`src/rtl/fetch_stage.sv`:
```
// Instruction fetch stage: drives the instruction memory request and fills the IF/ID register.
// It keeps a one-entry skid buffer for a response that arrives under stall, and drains a request that a redirect orphans.
module fetch_stage #(
  parameter logic [31:0] RESET_PC  = 32'h0000_0000,
  parameter logic [31:0] NOP_INSTR = 32'h0000_0013
) (
  input  logic        clk,
  input  logic        rst,
  input  logic        stall,
  input  logic        redirect_valid,
  input  logic [31:0] redirect_pc,
  output logic        imem_req,
  output logic [31:0] imem_addr,
  input  logic        imem_ready,
  input  logic [31:0] imem_rdata,
  output logic        if_id_valid,
  output logic [31:0] if_id_pc,
  output logic [31:0] if_id_pc4,
  output logic [31:0] if_id_instr,
  output logic [6:0]  if_id_opcode
);

  // Handshake: once imem_req rises, imem_req and imem_addr stay fixed until the
  // cycle with imem_ready=1. That cycle completes the request. A request is never withdrawn.
  typedef enum logic [1:0] {BOOT, REQ, DRAIN, HOLD} state_e;

  state_e      state_q, state_d;
  logic [31:0] pc_q, pc_d;
  logic [31:0] drain_addr_q, drain_addr_d;
  logic [31:0] skid_instr_q, skid_instr_d;
  logic [31:0] skid_pc_q, skid_pc_d;
  logic        if_id_valid_q, if_id_valid_d;
  logic [31:0] if_id_pc_q, if_id_pc_d;
  logic [31:0] if_id_instr_q, if_id_instr_d;
  logic        imem_req_q, imem_req_d;
  logic [31:0] imem_addr_q, imem_addr_d;
  logic [31:0] redirect_tgt;

  assign redirect_tgt = redirect_pc & ~32'h3;

  always_comb begin
    state_d       = state_q;
    pc_d          = pc_q;
    drain_addr_d  = drain_addr_q;
    skid_instr_d  = skid_instr_q;
    skid_pc_d     = skid_pc_q;
    if_id_valid_d = if_id_valid_q;
    if_id_pc_d    = if_id_pc_q;
    if_id_instr_d = if_id_instr_q;

    case (state_q)
      BOOT: begin
        state_d = REQ;
        if (redirect_valid) pc_d = redirect_tgt;
      end
      REQ: begin
        if (redirect_valid) begin
          pc_d = redirect_tgt;
          if (!imem_ready) begin
            // The orphaned request still has to complete at its original address.
            drain_addr_d = pc_q;
            state_d      = DRAIN;
          end
        end else if (imem_ready) begin
          pc_d = pc_q + 32'd4;
          if (stall) begin
            skid_instr_d = imem_rdata;
            skid_pc_d    = pc_q;
            state_d      = HOLD;
          end else begin
            if_id_valid_d = 1'b1;
            if_id_pc_d    = pc_q;
            if_id_instr_d = imem_rdata;
          end
        end else if (!stall) begin
          if_id_valid_d = 1'b0;
          if_id_instr_d = NOP_INSTR;
        end
      end
      DRAIN: begin
        if (redirect_valid) pc_d = redirect_tgt;
        if (imem_ready) state_d = REQ;
      end
      HOLD: begin
        if (redirect_valid) begin
          pc_d    = redirect_tgt;
          state_d = REQ;
        end else if (!stall) begin
          if_id_valid_d = 1'b1;
          if_id_pc_d    = skid_pc_q;
          if_id_instr_d = skid_instr_q;
          state_d       = REQ;
        end
      end
      default: state_d = BOOT;
    endcase

    // A redirect squashes the IF/ID slot in every state and wins over stall.
    if (redirect_valid) begin
      if_id_valid_d = 1'b0;
      if_id_instr_d = NOP_INSTR;
    end

    imem_req_d  = (state_d == REQ) || (state_d == DRAIN);
    imem_addr_d = (state_d == DRAIN) ? drain_addr_d : pc_d;
  end

  always_ff @(posedge clk or negedge rst) begin
    if (!rst) begin
      state_q       <= BOOT;
      pc_q          <= RESET_PC;
      drain_addr_q  <= 32'h0;
      skid_instr_q  <= 32'h0;
      skid_pc_q     <= 32'h0;
      if_id_valid_q <= 1'b0;
      if_id_pc_q    <= RESET_PC;
      if_id_instr_q <= NOP_INSTR;
      imem_req_q    <= 1'b0;
      imem_addr_q   <= RESET_PC;
    end else begin
      state_q       <= state_d;
      pc_q          <= pc_d;
      drain_addr_q  <= drain_addr_d;
      skid_instr_q  <= skid_instr_d;
      skid_pc_q     <= skid_pc_d;
      if_id_valid_q <= if_id_valid_d;
      if_id_pc_q    <= if_id_pc_d;
      if_id_instr_q <= if_id_instr_d;
      imem_req_q    <= imem_req_d;
      imem_addr_q   <= imem_addr_d;
    end
  end

  assign imem_req     = imem_req_q;
  assign imem_addr    = imem_addr_q;
  assign if_id_valid  = if_id_valid_q;
  assign if_id_pc     = if_id_pc_q;
  assign if_id_instr  = if_id_instr_q;
  assign if_id_pc4    = if_id_pc_q + 32'd4;
  assign if_id_opcode = if_id_instr_q[6:0];

endmodule

```
`config.mk`:
```
export PLATFORM = asap7
export DESIGN_NAME = fetch_stage
export DESIGN_NICKNAME = d
export VERILOG_FILES = /design/src/rtl/fetch_stage.sv
export SDC_FILE = /design/constraint.sdc
export NUM_CORES = 1
export LEC_CHECK = 0
export ABC_AREA = 1
export BUFFER_PORTS_ARGS = -buffer_cell BUFx2_ASAP7_75t_R
export CAP_MARGIN = 20
export CORE_AREA = 3 3 29.3 16.4
export CORNER = BC
export DETAILED_ROUTE_END_ITERATION = 12
export DIE_AREA = 0 0 32.3 19.4
export PLACE_DENSITY = 0.82
export SLEW_MARGIN = 20
export SYNTH_ARGS = -nofsm -noshare
export SYNTH_HDL_FRONTEND = slang
export SYNTH_SLANG_ARGS = --single-unit
```
`constraint.sdc`:
```
# times in ps, capacitances in fF
create_clock -name clk -period 245 [get_ports clk]
set_input_delay 49 -clock clk [delete_from_list [all_inputs] [get_ports clk]]
set_output_delay 49 -clock clk [all_outputs]
set_load 10 [all_outputs]
```
=== After elaboration in Yosys (flattened, before gate mapping) ===
Index checks and enable logic that the tools add are counted.

* Memory bits (writable): 0
* Input port bits: 69
* Bits in latches: 0
* Output and inout port bits: 137
* Logic and storage cells: 68
* Register bits: 228
* Memory bits (read-only): 0
* Memories kept: 0

* Reductions and logical operators: 9
* Shift-type cells: 0
* Divide/modulo/power cells: 0
* Add/sub/neg operators: 2
* Multiplexer cells: 33
* $mul: 0
* Eq/ne operators: 13
* Bitwise operators: 1
* Magnitude comparators: 0

{| class="wikitable"
|+ Operators by type and width
! cell !! number
|-
| 32-bit 2-to-1 mux || 17
|-
| 32-bit one-hot mux with 2 select lines || 3
|-
| 32-bit by 3-bit adder with 32-bit output, second input constant || 2
|-
| 2-bit 2-to-1 mux || 7
|-
| 2-bit != test, second input constant || 5
|-
| 2-bit one-hot mux with 4 select lines || 1
|-
| 2-bit equality test, second input constant || 3
|-
| 3-bit != test, second input constant || 2
|-
| 6-bit AND reduction || 1
|-
| 2-bit by 1-bit equality test with 1-bit output, second input constant || 2
|-
| 1-bit 2-to-1 mux || 4
|-
| 4-bit != test, second input constant || 1
|-
| 4-bit AND reduction || 1
|-
| 3-bit AND reduction || 1
|-
| 3-bit nonzero test || 1
|-
| 3-bit OR reduction || 1
|-
| 2-bit zero test || 1
|-
| 1-bit one-hot mux with 2 select lines || 1
|-
| 2-bit AND reduction || 1
|-
| 2-bit nonzero test || 1
|-
| 1-bit logical OR || 1
|-
| 1-bit inverter || 1
|}

=== Longest topological paths before layout ===
Gate-level depths: netlist of the first run.

* Depth after elaboration: 6
* Gate-level depth with buffers: 10
* Depth with buffers taken out: 10

=== Worst setup path after synthesis of the first run ===
No wires, ideal clock.

* Path type: register to output
* From: register if_id_pc_q[2] (netlist: if_id_pc[2])
* To: output port if_id_pc4[29]
* Slack: -57.7 ps
* Required time: 196.0 ps
* Arrival: 253.7 ps
* Path buffers: 0
* Cell stages (with the launch flop): 9
* Cells stage by stage: DFFASRHQNx1 NOR2x1 AND3x4 INVx3 NOR3x2 NAND3x1 NOR3x1 AND2x2 NOR2x1

* Word-level cells in the longest chain between the ends: 1

{| class="wikitable"
|+ RTL lines
! item !! line !! source
|-
| start: declaration || 33 || <nowiki>logic [31:0] if_id_pc_q, if_id_pc_d;</nowiki>
|-
| start signal: assignment || 127 || <nowiki>if_id_pc_q <= if_id_pc_d;</nowiki>
|-
| 32-bit by 3-bit adder with 32-bit output || 139 || <nowiki>assign if_id_pc4 = if_id_pc_q + 32'd4;</nowiki>
|-
| end: declaration || 18 || <nowiki>output logic [31:0] if_id_pc4,</nowiki>
|}

No other way between the ends.

=== Worst setup path in the final report of the first run ===
* From: register if_id_pc_q[3] (netlist: if_id_pc[3])
* To: output port if_id_pc4[28]

The elaborated chain is that of the path after synthesis.

==> run summary, run 1 <==
PLACEMENT
------------------------------------------------------------------------------
Worst slack at placement                                             -19.11 ps
Port buffer count                                                          203
Detail Placement HPWL                                                 3.255 mm
RD Place Congestion                                                     0.5698

DRT
------------------------------------------------------------------------------
DR WL/cell                                                            2.322 um
Number of vias per cell                                                  6.886
M2 routed wirelength after detailed routing                           1.346 mm
Initial detailed-routing violation count                                   265
M3 wire length                                                        2.210 mm
First-pass iteration count of the detailed router                            4
Total wirelength of the detailed-routed design                        4.309 mm
Routed length on M4                                                     450 um
Detail Route Antenna Nets                                                    0
Count of unresolved DRC violations after routing                             0
Routed via count                                                         12780

YOSYS
------------------------------------------------------------------------------
Leading cell type by number of instances after synthesis           DFFASRHQNx1
Number of synthesized register bits                                        228
Most instantiated cells after synthesis                           228 x DFFASRHQNx1, 169 x INVx1, 146 x NAND2x1
Proportion of netlist area held by the largest area contributor         47.84%
Syn Std Cell Area                                                    180.7 um2
Leading cell types by total area after synthesis                  DFFASRHQNx1 48%, NAND2x1 7.1%, NOR2x1 5.8%, AO21x1 4.8%, OA21x2 4.5%
Part of the Yosys area used for sequential elements                     47.84%
Yosys Warn Count                                                             1
Dominant synthesized flop cell                                     DFFASRHQNx1
Synth async-reset ratio                                                 100.0%
Number of instances in the synthesized netlist                            1248
Largest area contributor in the synthesized netlist                DFFASRHQNx1
Avg Inst Size Synth                                                 0.1448 um2
Number of different library cells in the post-synthesis netlist             38

STA
------------------------------------------------------------------------------
Final clock skew                                                      6.055 ps
Number of failing setup endpoints in the final timing report                26
Slack of the critical path                                           -76.44 ps
Final hold violations                                                        0
Headroom to the max-slew limit                                          56.32%
Final critical-path required period                                   321.4 ps
RSZ-0062 raised after global routing                                       yes
Least-Margin Pin Slew                                                 139.8 ps
Post-route worst hold slack                                           2.013 ps
Achievable frequency                                                 3.111 GHz
Final period utilization                                                131.2%
Count of pins over their slew limit                                          0
Setup tns final                                                       -1566 ps

CLOCKING
------------------------------------------------------------------------------
Root Buffer                                                              BUFx8
Worst skew pair latency                                                  64 ps
Maximum buffer depth of the clock tree                                       3
Clock slew at reported path FFs                                          16 ps
TritonCTS buffer count                                                      12
H-tree depth                                                                 1
CTS tree                                                                  done
Clock Sinks                                                                228

WORST SETUP PATH
------------------------------------------------------------------------------
R2R Setup Slk                                                             6 ps
Largest fanout on the critical path                                          3
Critical Path End Type                                             output port
Critical path class                                                    reg2out
Worst Setup Start Kind                                                register
Endpoint required time on the critical path                             196 ps
Worst EP arrival                                                        272 ps

GLOBAL ROUTING
------------------------------------------------------------------------------
Vias in the first global route                                           11610
Overall Global Routing Usage                                            8.029%
Pin count of the biggest net entering global routing                        41
Sum of overflow across all layers after global routing                       0
Wire length of the first global-routing pass                          6.531 mm

PWR
------------------------------------------------------------------------------
Power per unit of standard cell area                              24500 nW/um2
Total power                                                           5.409 mW
Sequential power share                                                   35.0%
NetSw                                                                 2.251 mW
Cell internal pwr                                                     3.158 mW
Total leakage power                                                   108.1 nW
Share of power burned in the clock network                               18.6%
Max IR drop VDD                                                     0.008348 V
Switching part of the total power                                       41.62%
Combinational Power Share                                                46.4%

DIE
------------------------------------------------------------------------------
Die extent in y                                                       19.40 um
Overall die area                                                     626.6 um2
Die Wd                                                                32.30 um
Core Footprint                                                       340.1 um2
Count of standard-cell rows                                                 48
I/O pin count                                                              206
Starting density of the core                                            53.12%

LAYOUT
------------------------------------------------------------------------------
Count of nets after finishing                                             1798
Share of post-route cells with drive strength above 1                   34.12%
Final Core Density                                                      64.92%
Number of antenna cells inserted                                             0
Layout-stage area growth over the synthesis result                      22.22%

STATUS
------------------------------------------------------------------------------
Violations in the final reports                                   setup timing
Status                                                            finished, violations left

RUN
------------------------------------------------------------------------------
Max-cap viol count                                                           0

HOLD PATH
------------------------------------------------------------------------------
Worst min-delay path class                                              in2reg

repair_timing:
action                     4_1_cts  5_1_grt
resized for setup               88        2
setup endpoints to repair       27       28
hold endpoints to repair        34       19
hold buffers                    10       19
pin swaps                       17       13
setup buffers                    7        6
metrics by stage:
stage,instance area [um2],cells
2_1_floorplan,190.9,1475
3_3_place_gp,210.8,1800
3_5_place_dp,210.8,1800
4_1_cts,219.4,1836
5_1_grt,220.8,1856
6_report,220.8,1856
critical path: stages, from the launching register on:
cell and delay, ps:
DFFASRHQNx1 45, NOR2x1 15, AND3x4 22, INVx4 7
NOR3x2 14, NAND2x2 18, NOR2x2 14, NAND2x2 15
NOR2x1 11, XOR2x2 26, BUFx6f 16
cells in the final DEF (no fill, tap or decap), types with 6 or more instances in the layout:
master	n
AOI22x1	6
TIEHIx1	228
AOI211x1	32
AO21x1	99
AO22x1	15
BUFx16f	10
NOR2x2	13
AO32x1	29
AND2x2	67
DFFASRHQNx1	228
BUFx6f	45
AO21x2	21
INVx1	168
OA21x2	79
OAI21x1	8
NOR2x1	113
BUFx3	62
INVx2	17
AOI21x1	36
NAND2x1	142
NAND2x2	8
XOR2x2	39
BUFx2	204
AND3x1	14
NAND3x1	9
logic make-up (layout without fill, tap and decap cells):
family,after synthesis,in the layout,share of synthesized area [%]
AO/OA/AOI/OAI,327,327,19.97
XOR/XNOR,40,40,3.559
buffers and inverters,264,524,8.368
flip-flops,228,228,47.84
other,1,228,0.02421
AND/OR/NAND/NOR,388,388,20.24
flip-flops by register name, indices dropped and copies added, names as in the netlist:
register      count
drain_addr_q     32
if_id_instr      32
if_id_pc         32
imem_addr        32
pc_q             32
skid_instr_q     32
skid_pc_q        32
state_q           2
if_id_valid       1
imem_req          1
area by class of cell:
| type | count | area [um2] |
|---|---|---|
| timing repair buffer | 316 | 27.44 |
| clock inverter | 3 | 0.2479 |
| sequential | 228 | 86.43 |
| tie | 228 | 9.973 |
| clock buffer | 17 | 4.549 |
| multi-input combinational | 755 | 80.04 |
| inverter | 188 | 8.602 |
| fill | 1712 | 119.3 |
| tap | 121 | 3.528 |
power groups by stage:
| stage | Sequential [mW] | Clock, mW | Combinational, mW |
|---|---|---|---|
| 4_1_cts | 1.90 | 1.01 | 2.51 |
| 5_1_grt | 1.91 | 1.05 | 2.59 |
| 6_report | 1.89 | 1.01 | 2.51 |
| 2_1_floorplan | 1.92 | 0 | 1.88 |
| 3_5_place_dp | 1.93 | 0 | 2.39 |
| 3_3_place_gp | 1.92 | 0 | 2.38 |
worst paths after layout:
path                                      from         endpoint  cells after the start
min in group asynchronous                  rst     if_id_pc[31]                      2
worst min-delay path             imem_rdata[1]  skid_instr_q[1]                      2
worst max-delay path               if_id_pc[3]    if_id_pc4[28]                     10
max in group asynchronous                  rst  drain_addr_q[3]                      3
worst min register to register  if_id_instr[0]   if_id_instr[0]                      1
worst max register to register      state_q[0]    imem_addr[15]                      7
layer usage:
metal  up-vias  part of all wire (%)  track usage, %
M7           -                     0               0
M3         919                    51           17.33
M2        6959                    31           16.56
M5           0                   7.0           3.216
M4         199                    10           1.796
M6           0                     0               0
M1        4703                     -               -
(Power assumes the default switching activity.)
==> run 2: changes to the inputs <==
--- a/config.mk
+++ b/config.mk
@@ -6,7 +6,7 @@
 export NUM_CORES = 1
 export LEC_CHECK = 0
 export ABC_AREA = 1
-export BUFFER_PORTS_ARGS = -buffer_cell BUFx2_ASAP7_75t_R
+export BUFFER_PORTS_ARGS = -buffer_cell BUFx3_ASAP7_75t_R
 export CAP_MARGIN = 20
 export CORE_AREA = 3 3 29.3 16.4
 export CORNER = BC
==> run 2 against run 1 <==
Compared with the run above:
- the run still ends with setup timing unresolved
- sequential cell count unchanged
- first-iteration DRC count decreased by 1.5%
- clock skew decreased by 0.18 ps
- largest power group unchanged
- core utilization increased by 0.73 points
- die area unchanged
- critical path type unchanged
- worst setup slack improved by 1.2 ps
- sequential share of layout area decreased by 0.43 points
- total power increased by 0.90%
==> run summary, run 2 (synthesized netlist as in run 1, its figures left out) <==
GLOBAL ROUTING
---------------------------------------------------------------------------
Wire length of the first global-routing pass                       6.811 mm   +4.3%
Pin count of the biggest net entering global routing                     72   +76%
Vias in the first global route                                        12220   +5.3%
Overall Global Routing Usage                                         8.285%   +0.26 points
Sum of overflow across all layers after global routing                    0   unchanged

DRT
---------------------------------------------------------------------------
DR WL/cell                                                         2.384 um   +2.7%
Routed via count                                                      12920   +1.1%
Count of unresolved DRC violations after routing                          0   unchanged
Detail Route Antenna Nets                                                 0   unchanged
Number of vias per cell                                               6.974   +1.3%
Initial detailed-routing violation count                                261   -1.5%
Total wirelength of the detailed-routed design                     4.415 mm   +2.5%
First-pass iteration count of the detailed router                         4   unchanged

DIE
---------------------------------------------------------------------------
Count of standard-cell rows                                              48   unchanged
Overall die area                                                  626.6 um2   unchanged
Core Footprint                                                    340.1 um2   unchanged
I/O pin count                                                           206   unchanged
Starting density of the core                                         53.12%   unchanged
Die extent in y                                                    19.40 um   unchanged
Die Wd                                                             32.30 um   unchanged

STA
---------------------------------------------------------------------------
Final clock skew                                                   5.872 ps   -0.1831 ps
Headroom to the max-slew limit                                       52.12%   -4.2 points
Number of failing setup endpoints in the final timing report             26   unchanged
Post-route worst hold slack                                        1.350 ps   -0.6634 ps
Slack of the critical path                                        -75.24 ps   +1.193 ps
Count of pins over their slew limit                                       0   unchanged
Least-Margin Pin Slew                                              153.2 ps   +13.45 ps
Final period utilization                                             130.7%   -0.49 points
Achievable frequency                                              3.123 GHz   +0.37%
Final critical-path required period                                320.2 ps   -1.193 ps
RSZ-0062 raised after global routing                                    yes
Setup tns final                                                    -1598 ps   -32.18 ps
Final hold violations                                                     0   unchanged

CLOCKING
---------------------------------------------------------------------------
CTS tree                                                               done
H-tree depth                                                              1   unchanged
Maximum buffer depth of the clock tree                                    3   unchanged
Clock slew at reported path FFs                                       16 ps   about the same
TritonCTS buffer count                                                   12   unchanged
Root Buffer                                                           BUFx8
Clock Sinks                                                             228   unchanged
Worst skew pair latency                                               63 ps   about the same

PLACEMENT
---------------------------------------------------------------------------
Detail Placement HPWL                                              3.346 mm   +2.8%
RD Place Congestion                                                  0.5737   +0.68%
Worst slack at placement                                          -18.96 ps   +0.1499 ps
Port buffer count                                                       203   unchanged

WORST SETUP PATH
---------------------------------------------------------------------------
Largest fanout on the critical path                                       3   unchanged
R2R Setup Slk                                                          8 ps   +2 ps
Critical path class                                                 reg2out
Delay contributed by the slowest stage of the critical path           46 ps   about the same
Worst Setup Start Kind                                             register
Critical Path End Type                                          output port
Crit path max-delay family                                     simple AND/OR/NAND/NOR gates
Crit-path slowest cell                                          DFFASRHQNx1
Crit-path cells                                                NOR2x1 -> AND3x4 -> INVx4 -> NOR3x2 -> NAND2x2 -> NOR2x1 -> NAND2x1 -> NOR2x1 -> XOR2x2 -> BUFx6f
Buffers & Inverters on Critical Path                                      2   unchanged
Critical path's most frequent cell                                   NOR2x1
Endpoint required time on the critical path                          196 ps   about the same
Worst EP arrival                                                     271 ps   about the same

RUN
---------------------------------------------------------------------------
Max-cap viol count                                                        0   unchanged

LAYOUT
---------------------------------------------------------------------------
Commonest non-fill, non-tap cells in the layout                230 x BUFx3, 228 x DFFASRHQNx1, 228 x TIEHIx1
Layout-stage area growth over the synthesis result                   23.59%
Count of nets after finishing                                          1796   -0.11%
Most common cell after layout, fill and taps aside                    BUFx3
Share of post-route cells with drive strength above 1                33.97%   -0.15 points
Final Core Density                                                   65.65%   +0.73 points
Number of antenna cells inserted                                          0   unchanged

PWR
---------------------------------------------------------------------------
Total power                                                        5.458 mW   +0.90%
Total leakage power                                                112.1 nW   +3.7%
Max IR drop VDD                                                  0.008051 V   -3.6%
Power per unit of standard cell area                           24440 nW/um2   -0.22%

STATUS
---------------------------------------------------------------------------
Status                                                         finished, violations left
Violations in the final reports                                setup timing

HOLD PATH
---------------------------------------------------------------------------
Worst min-delay path class                                           in2reg

==> run 2: cell types whose count changed in the layout (fill, tap and decap cells not counted), sizes merged <==
cell,change
INV,-2
BUF,-2
==> run 2: what timing repair did <==
action	in CTS	in global routing
resized for setup	66	3
pin swaps	11	10
hold endpoints to repair	32	8
hold buffers	29	7
setup endpoints to repair	26	28
setup buffers	8	3
gates cloned	0	0
==> run 2: final timing paths <==
kind | startpoint | endpoint | depth (start not counted)
max in group asynchronous | rst | skid_pc_q[6] | 3
max reg2reg | state_q[0] | imem_addr[20] | 6
min in group asynchronous | rst | skid_instr_q[10] | 2
min | imem_rdata[1] | skid_instr_q[1] | 2
min reg2reg | if_id_instr[0] | if_id_instr[0] | 1
max | if_id_pc[3] | if_id_pc4[18] | 10
==> run 2: stage by stage <==
step | cell area, um2 | std cells
5_1_grt | 223.3 | 1852
3_5_place_dp | 213.1 | 1790
4_1_cts | 222.6 | 1844
3_3_place_gp | 213.1 | 1790
2_1_floorplan | 190.9 | 1475
6_report | 223.3 | 1852
==> run 2: final cells by class <==
| type | instances | area (um2) |
|---|---|---|
| well taps | 121 | 3.528 |
| clock buffers | 17 | 4.330 |
| tie cells | 228 | 9.973 |
| fillers | 1634 | 116.8 |
| repair buffers | 314 | 30.25 |
| multi-input cells | 755 | 80.10 |
| inverters | 188 | 8.602 |
| clock inverters | 1 | 0.07290 |
| flip-flops and latches | 228 | 86.43 |
==> run 2: routing by layer <==
metal  part of all wire, %  wire length (um)  track usage (%)  vias to the layer above
M7                       0                 0                0                        -
M3                      54              2371            18.62                      941
M2                      30              1319            16.72                     7068
M4                      10               458            1.802                      208
M6                       0                 0                0                        0
M1                       -                 -                -                     4699
M5                     6.0               266            2.792                        0
==> run 2: power breakdown <==
part           total, mW  internal [mW]  leakage (nW)  switching (mW)
logic               2.60           1.05          81.5            1.55
registers           1.90           1.66          26.4           0.236
clock network      0.959          0.490          4.27           0.469
total               5.46           3.20           112            2.26
==> run 3: changes to the inputs <==
--- a/config.mk
+++ b/config.mk
@@ -13,6 +13,7 @@
 export DETAILED_ROUTE_END_ITERATION = 12
 export DIE_AREA = 0 0 32.3 19.4
 export PLACE_DENSITY = 0.82
+export RECOVER_POWER = 25
 export SLEW_MARGIN = 20
 export SYNTH_ARGS = -nofsm -noshare
 export SYNTH_HDL_FRONTEND = slang
==> run 3 against run 2 <==
Compared with the run above:
- the flow still finishes with violations (setup timing)
- final cell count unchanged
- sequential cell count unchanged
- worst setup slack better by 0.29 ps
- first-iteration DRC count down 3.4%
- core utilization down 0.18 points
- clock skew up 0.28 ps
- count of clock-buffer cells in the layout unchanged
- non-clock buffer count unchanged
- critical path depth unchanged
- critical path type unchanged
- critical endpoint unchanged
- highest routed layer unchanged
==> run summary, run 3 (synthesized netlist as in run 1, its figures left out) <==
STA
---------------------------------------------------------------------------
Number of failing setup endpoints in the final timing report             26   unchanged
Final period utilization                                             130.6%   about the same
Achievable frequency                                              3.125 GHz   about the same
RSZ-0062 raised after global routing                                    yes
Slack of the critical path                                        -74.96 ps   +0.2887 ps
Count of pins over their slew limit                                       0   unchanged
Final hold violations                                                     0   unchanged
Least-Margin Pin Slew                                              239.4 ps   +86.18 ps
Final clock skew                                                   6.148 ps   +0.2754 ps
Headroom to the max-slew limit                                       25.18%   -27 points
Final critical-path required period                                320.0 ps   -0.2887 ps

DIE
---------------------------------------------------------------------------
Overall die area                                                  626.6 um2   unchanged
I/O pin count                                                           206   unchanged
Starting density of the core                                         53.12%   unchanged
Die Wd                                                             32.30 um   unchanged
Count of standard-cell rows                                              48   unchanged
Core Footprint                                                    340.1 um2   unchanged
Die extent in y                                                    19.40 um   unchanged

CLOCKING
---------------------------------------------------------------------------
Root Buffer                                                           BUFx8
TritonCTS buffer count                                                   12   unchanged
Maximum buffer depth of the clock tree                                    3   unchanged
Clock Sinks                                                             228   unchanged
Worst skew pair latency                                               64 ps   about the same
CTS tree                                                               done
H-tree depth                                                              1   unchanged
Clock slew at reported path FFs                                       17 ps   about the same

WORST SETUP PATH
---------------------------------------------------------------------------
Largest fanout on the critical path                                       3   unchanged
Reg2reg start                                                    state_q[0]
Critical path class                                                 reg2out
Endpoint required time on the critical path                          196 ps   about the same
Worst Setup Start Kind                                             register
Worst EP arrival                                                     271 ps   about the same
FF-to-FF path depth                                                       6   unchanged
Critical Path End Type                                          output port
R2R Setup Slk                                                          7 ps   about the same
End of the worst register-to-register path                     imem_addr[20]

HOLD PATH
---------------------------------------------------------------------------
Hold Crit Depth                                                           2   unchanged
Worst min-delay path class                                           in2reg
Worst Min Path Start                                           imem_rdata[1]
Endpoint of the worst hold-timing path                         skid_instr_q[1]

LAYOUT
---------------------------------------------------------------------------
Number of antenna cells inserted                                          0   unchanged
Finished Layout Cells                                                  1852   unchanged
Count of nets after finishing                                          1796   unchanged
Share of post-route cells with drive strength above 1                33.97%   unchanged
Commonest non-fill, non-tap cells in the layout                228 x DFFASRHQNx1, 228 x TIEHIx1, 226 x BUFx3
Layout-stage area growth over the synthesis result                   23.26%

PWR
---------------------------------------------------------------------------
Total leakage power                                                111.4 nW   -0.63%
Max IR drop VDD                                                  0.008034 V   -0.20%
Total power                                                        5.454 mW   about the same
Power per unit of standard cell area                           24490 nW/um2   +0.20%

GLOBAL ROUTING
---------------------------------------------------------------------------
Pin count of the biggest net entering global routing                     72   unchanged
Grt M3 use                                                           18.62%   unchanged
Sum of overflow across all layers after global routing                    0   unchanged
M2 routing resource usage after global routing                       16.72%   unchanged
Wire length of the first global-routing pass                       6.811 mm   unchanged
GRT M4 Usage                                                         1.802%   unchanged
Overall Global Routing Usage                                         8.285%   unchanged
Layer with the highest usage                                             M3
Vias in the first global route                                        12220   unchanged

PLACEMENT
---------------------------------------------------------------------------
Worst slack at placement                                          -18.96 ps   unchanged
RD Place Congestion                                                  0.5737   unchanged
Number of cells in the design after placement                          1790   unchanged
Port buffer count                                                       203   unchanged
Detail Placement HPWL                                              3.346 mm   unchanged

DRT
---------------------------------------------------------------------------
Total wirelength of the detailed-routed design                     4.419 mm   about the same
Number of vias per cell                                               7.005   +0.45%
Detail Route Antenna Nets                                                 0   unchanged
Routed via count                                                      12970   +0.45%
DR WL/cell                                                         2.386 um   about the same
Initial detailed-routing violation count                                252   -3.4%
Count of unresolved DRC violations after routing                          0   unchanged
First-pass iteration count of the detailed router                         4   unchanged

RUN
---------------------------------------------------------------------------
Max-cap viol count                                                        0   unchanged

STATUS
---------------------------------------------------------------------------
Status                                                         finished, violations left
Violations in the final reports                                setup timing

run 3: cell count changes in the layout (fill, tap and decap cells not counted):
cell,before,now
BUFx2,37,45
BUFx4,1,0
BUFx24,2,1
BUFx3,230,226
BUFx6f,44,42
run 3: layout make-up:
class,count,area (um2)
multi-input cells,755,80.10
fillers,1642,117.4
flip-flops and latches,228,86.43
inverters,188,8.602
well taps,121,3.528
clock inverters,1,0.07290
clock buffers,17,4.330
repair buffers,314,29.66
tie cells,228,9.973
run 3: metal layers:
layer,wire [um],up-vias
M3,2375,927
M1,-,4699
M4,449,210
M2,1327,7138
M6,0,0
M5,266,0
M7,0,-
run 3: what timing repair did:
item	CTS	global route
setup buffers	8	3
hold buffers	29	7
pin swaps	11	10
gates resized for setup	66	3
endpoints found under the setup margin	26	28
hold endpoints to repair	32	8
run 3: critical path, stage by stage (launching register included):
cell and delay [ps]:
DFFASRHQNx1 46, NOR2x1 15, AND3x4 22, INVx4 7
NOR3x2 14, NAND2x2 18, NOR2x1 14, NAND2x1 14
NOR2x1 11, XOR2x2 26, BUFx6f 16
run 3: stage by stage:
stage / utilization [%] / instance area (um2) / hold WS (ps) / setup TNS [ps]
global route: 65.48 / 222.7 / 0.2931 / -1850
finish: 65.48 / 222.7 / 1.012 / -1595
detailed placement: 62.65 / 213.1 / 39.98 / -105.3
CTS: 65.46 / 222.6 / 0.04704 / -1582
global placement: 62.65 / 213.1 / 40.14 / -64.50
floorplan: - / 190.9 / 23.21 / -635.6
run 3: worst max path at each step:
stage                 from             to  slack (ps)
2_1_floorplan  if_id_pc[2]  if_id_pc4[18]         -50
3_3_place_gp   if_id_pc[3]  if_id_pc4[28]         -15
3_5_place_dp   if_id_pc[3]  if_id_pc4[28]         -19
4_1_cts        if_id_pc[2]  if_id_pc4[28]         -77
5_1_grt        if_id_pc[3]  if_id_pc4[28]         -86
6_report       if_id_pc[3]  if_id_pc4[18]         -75
run 3: power by group:
group	internal (mW)	switching (mW)
clock	0.490	0.470
combinational	1.04	1.55
sequential	1.66	0.236
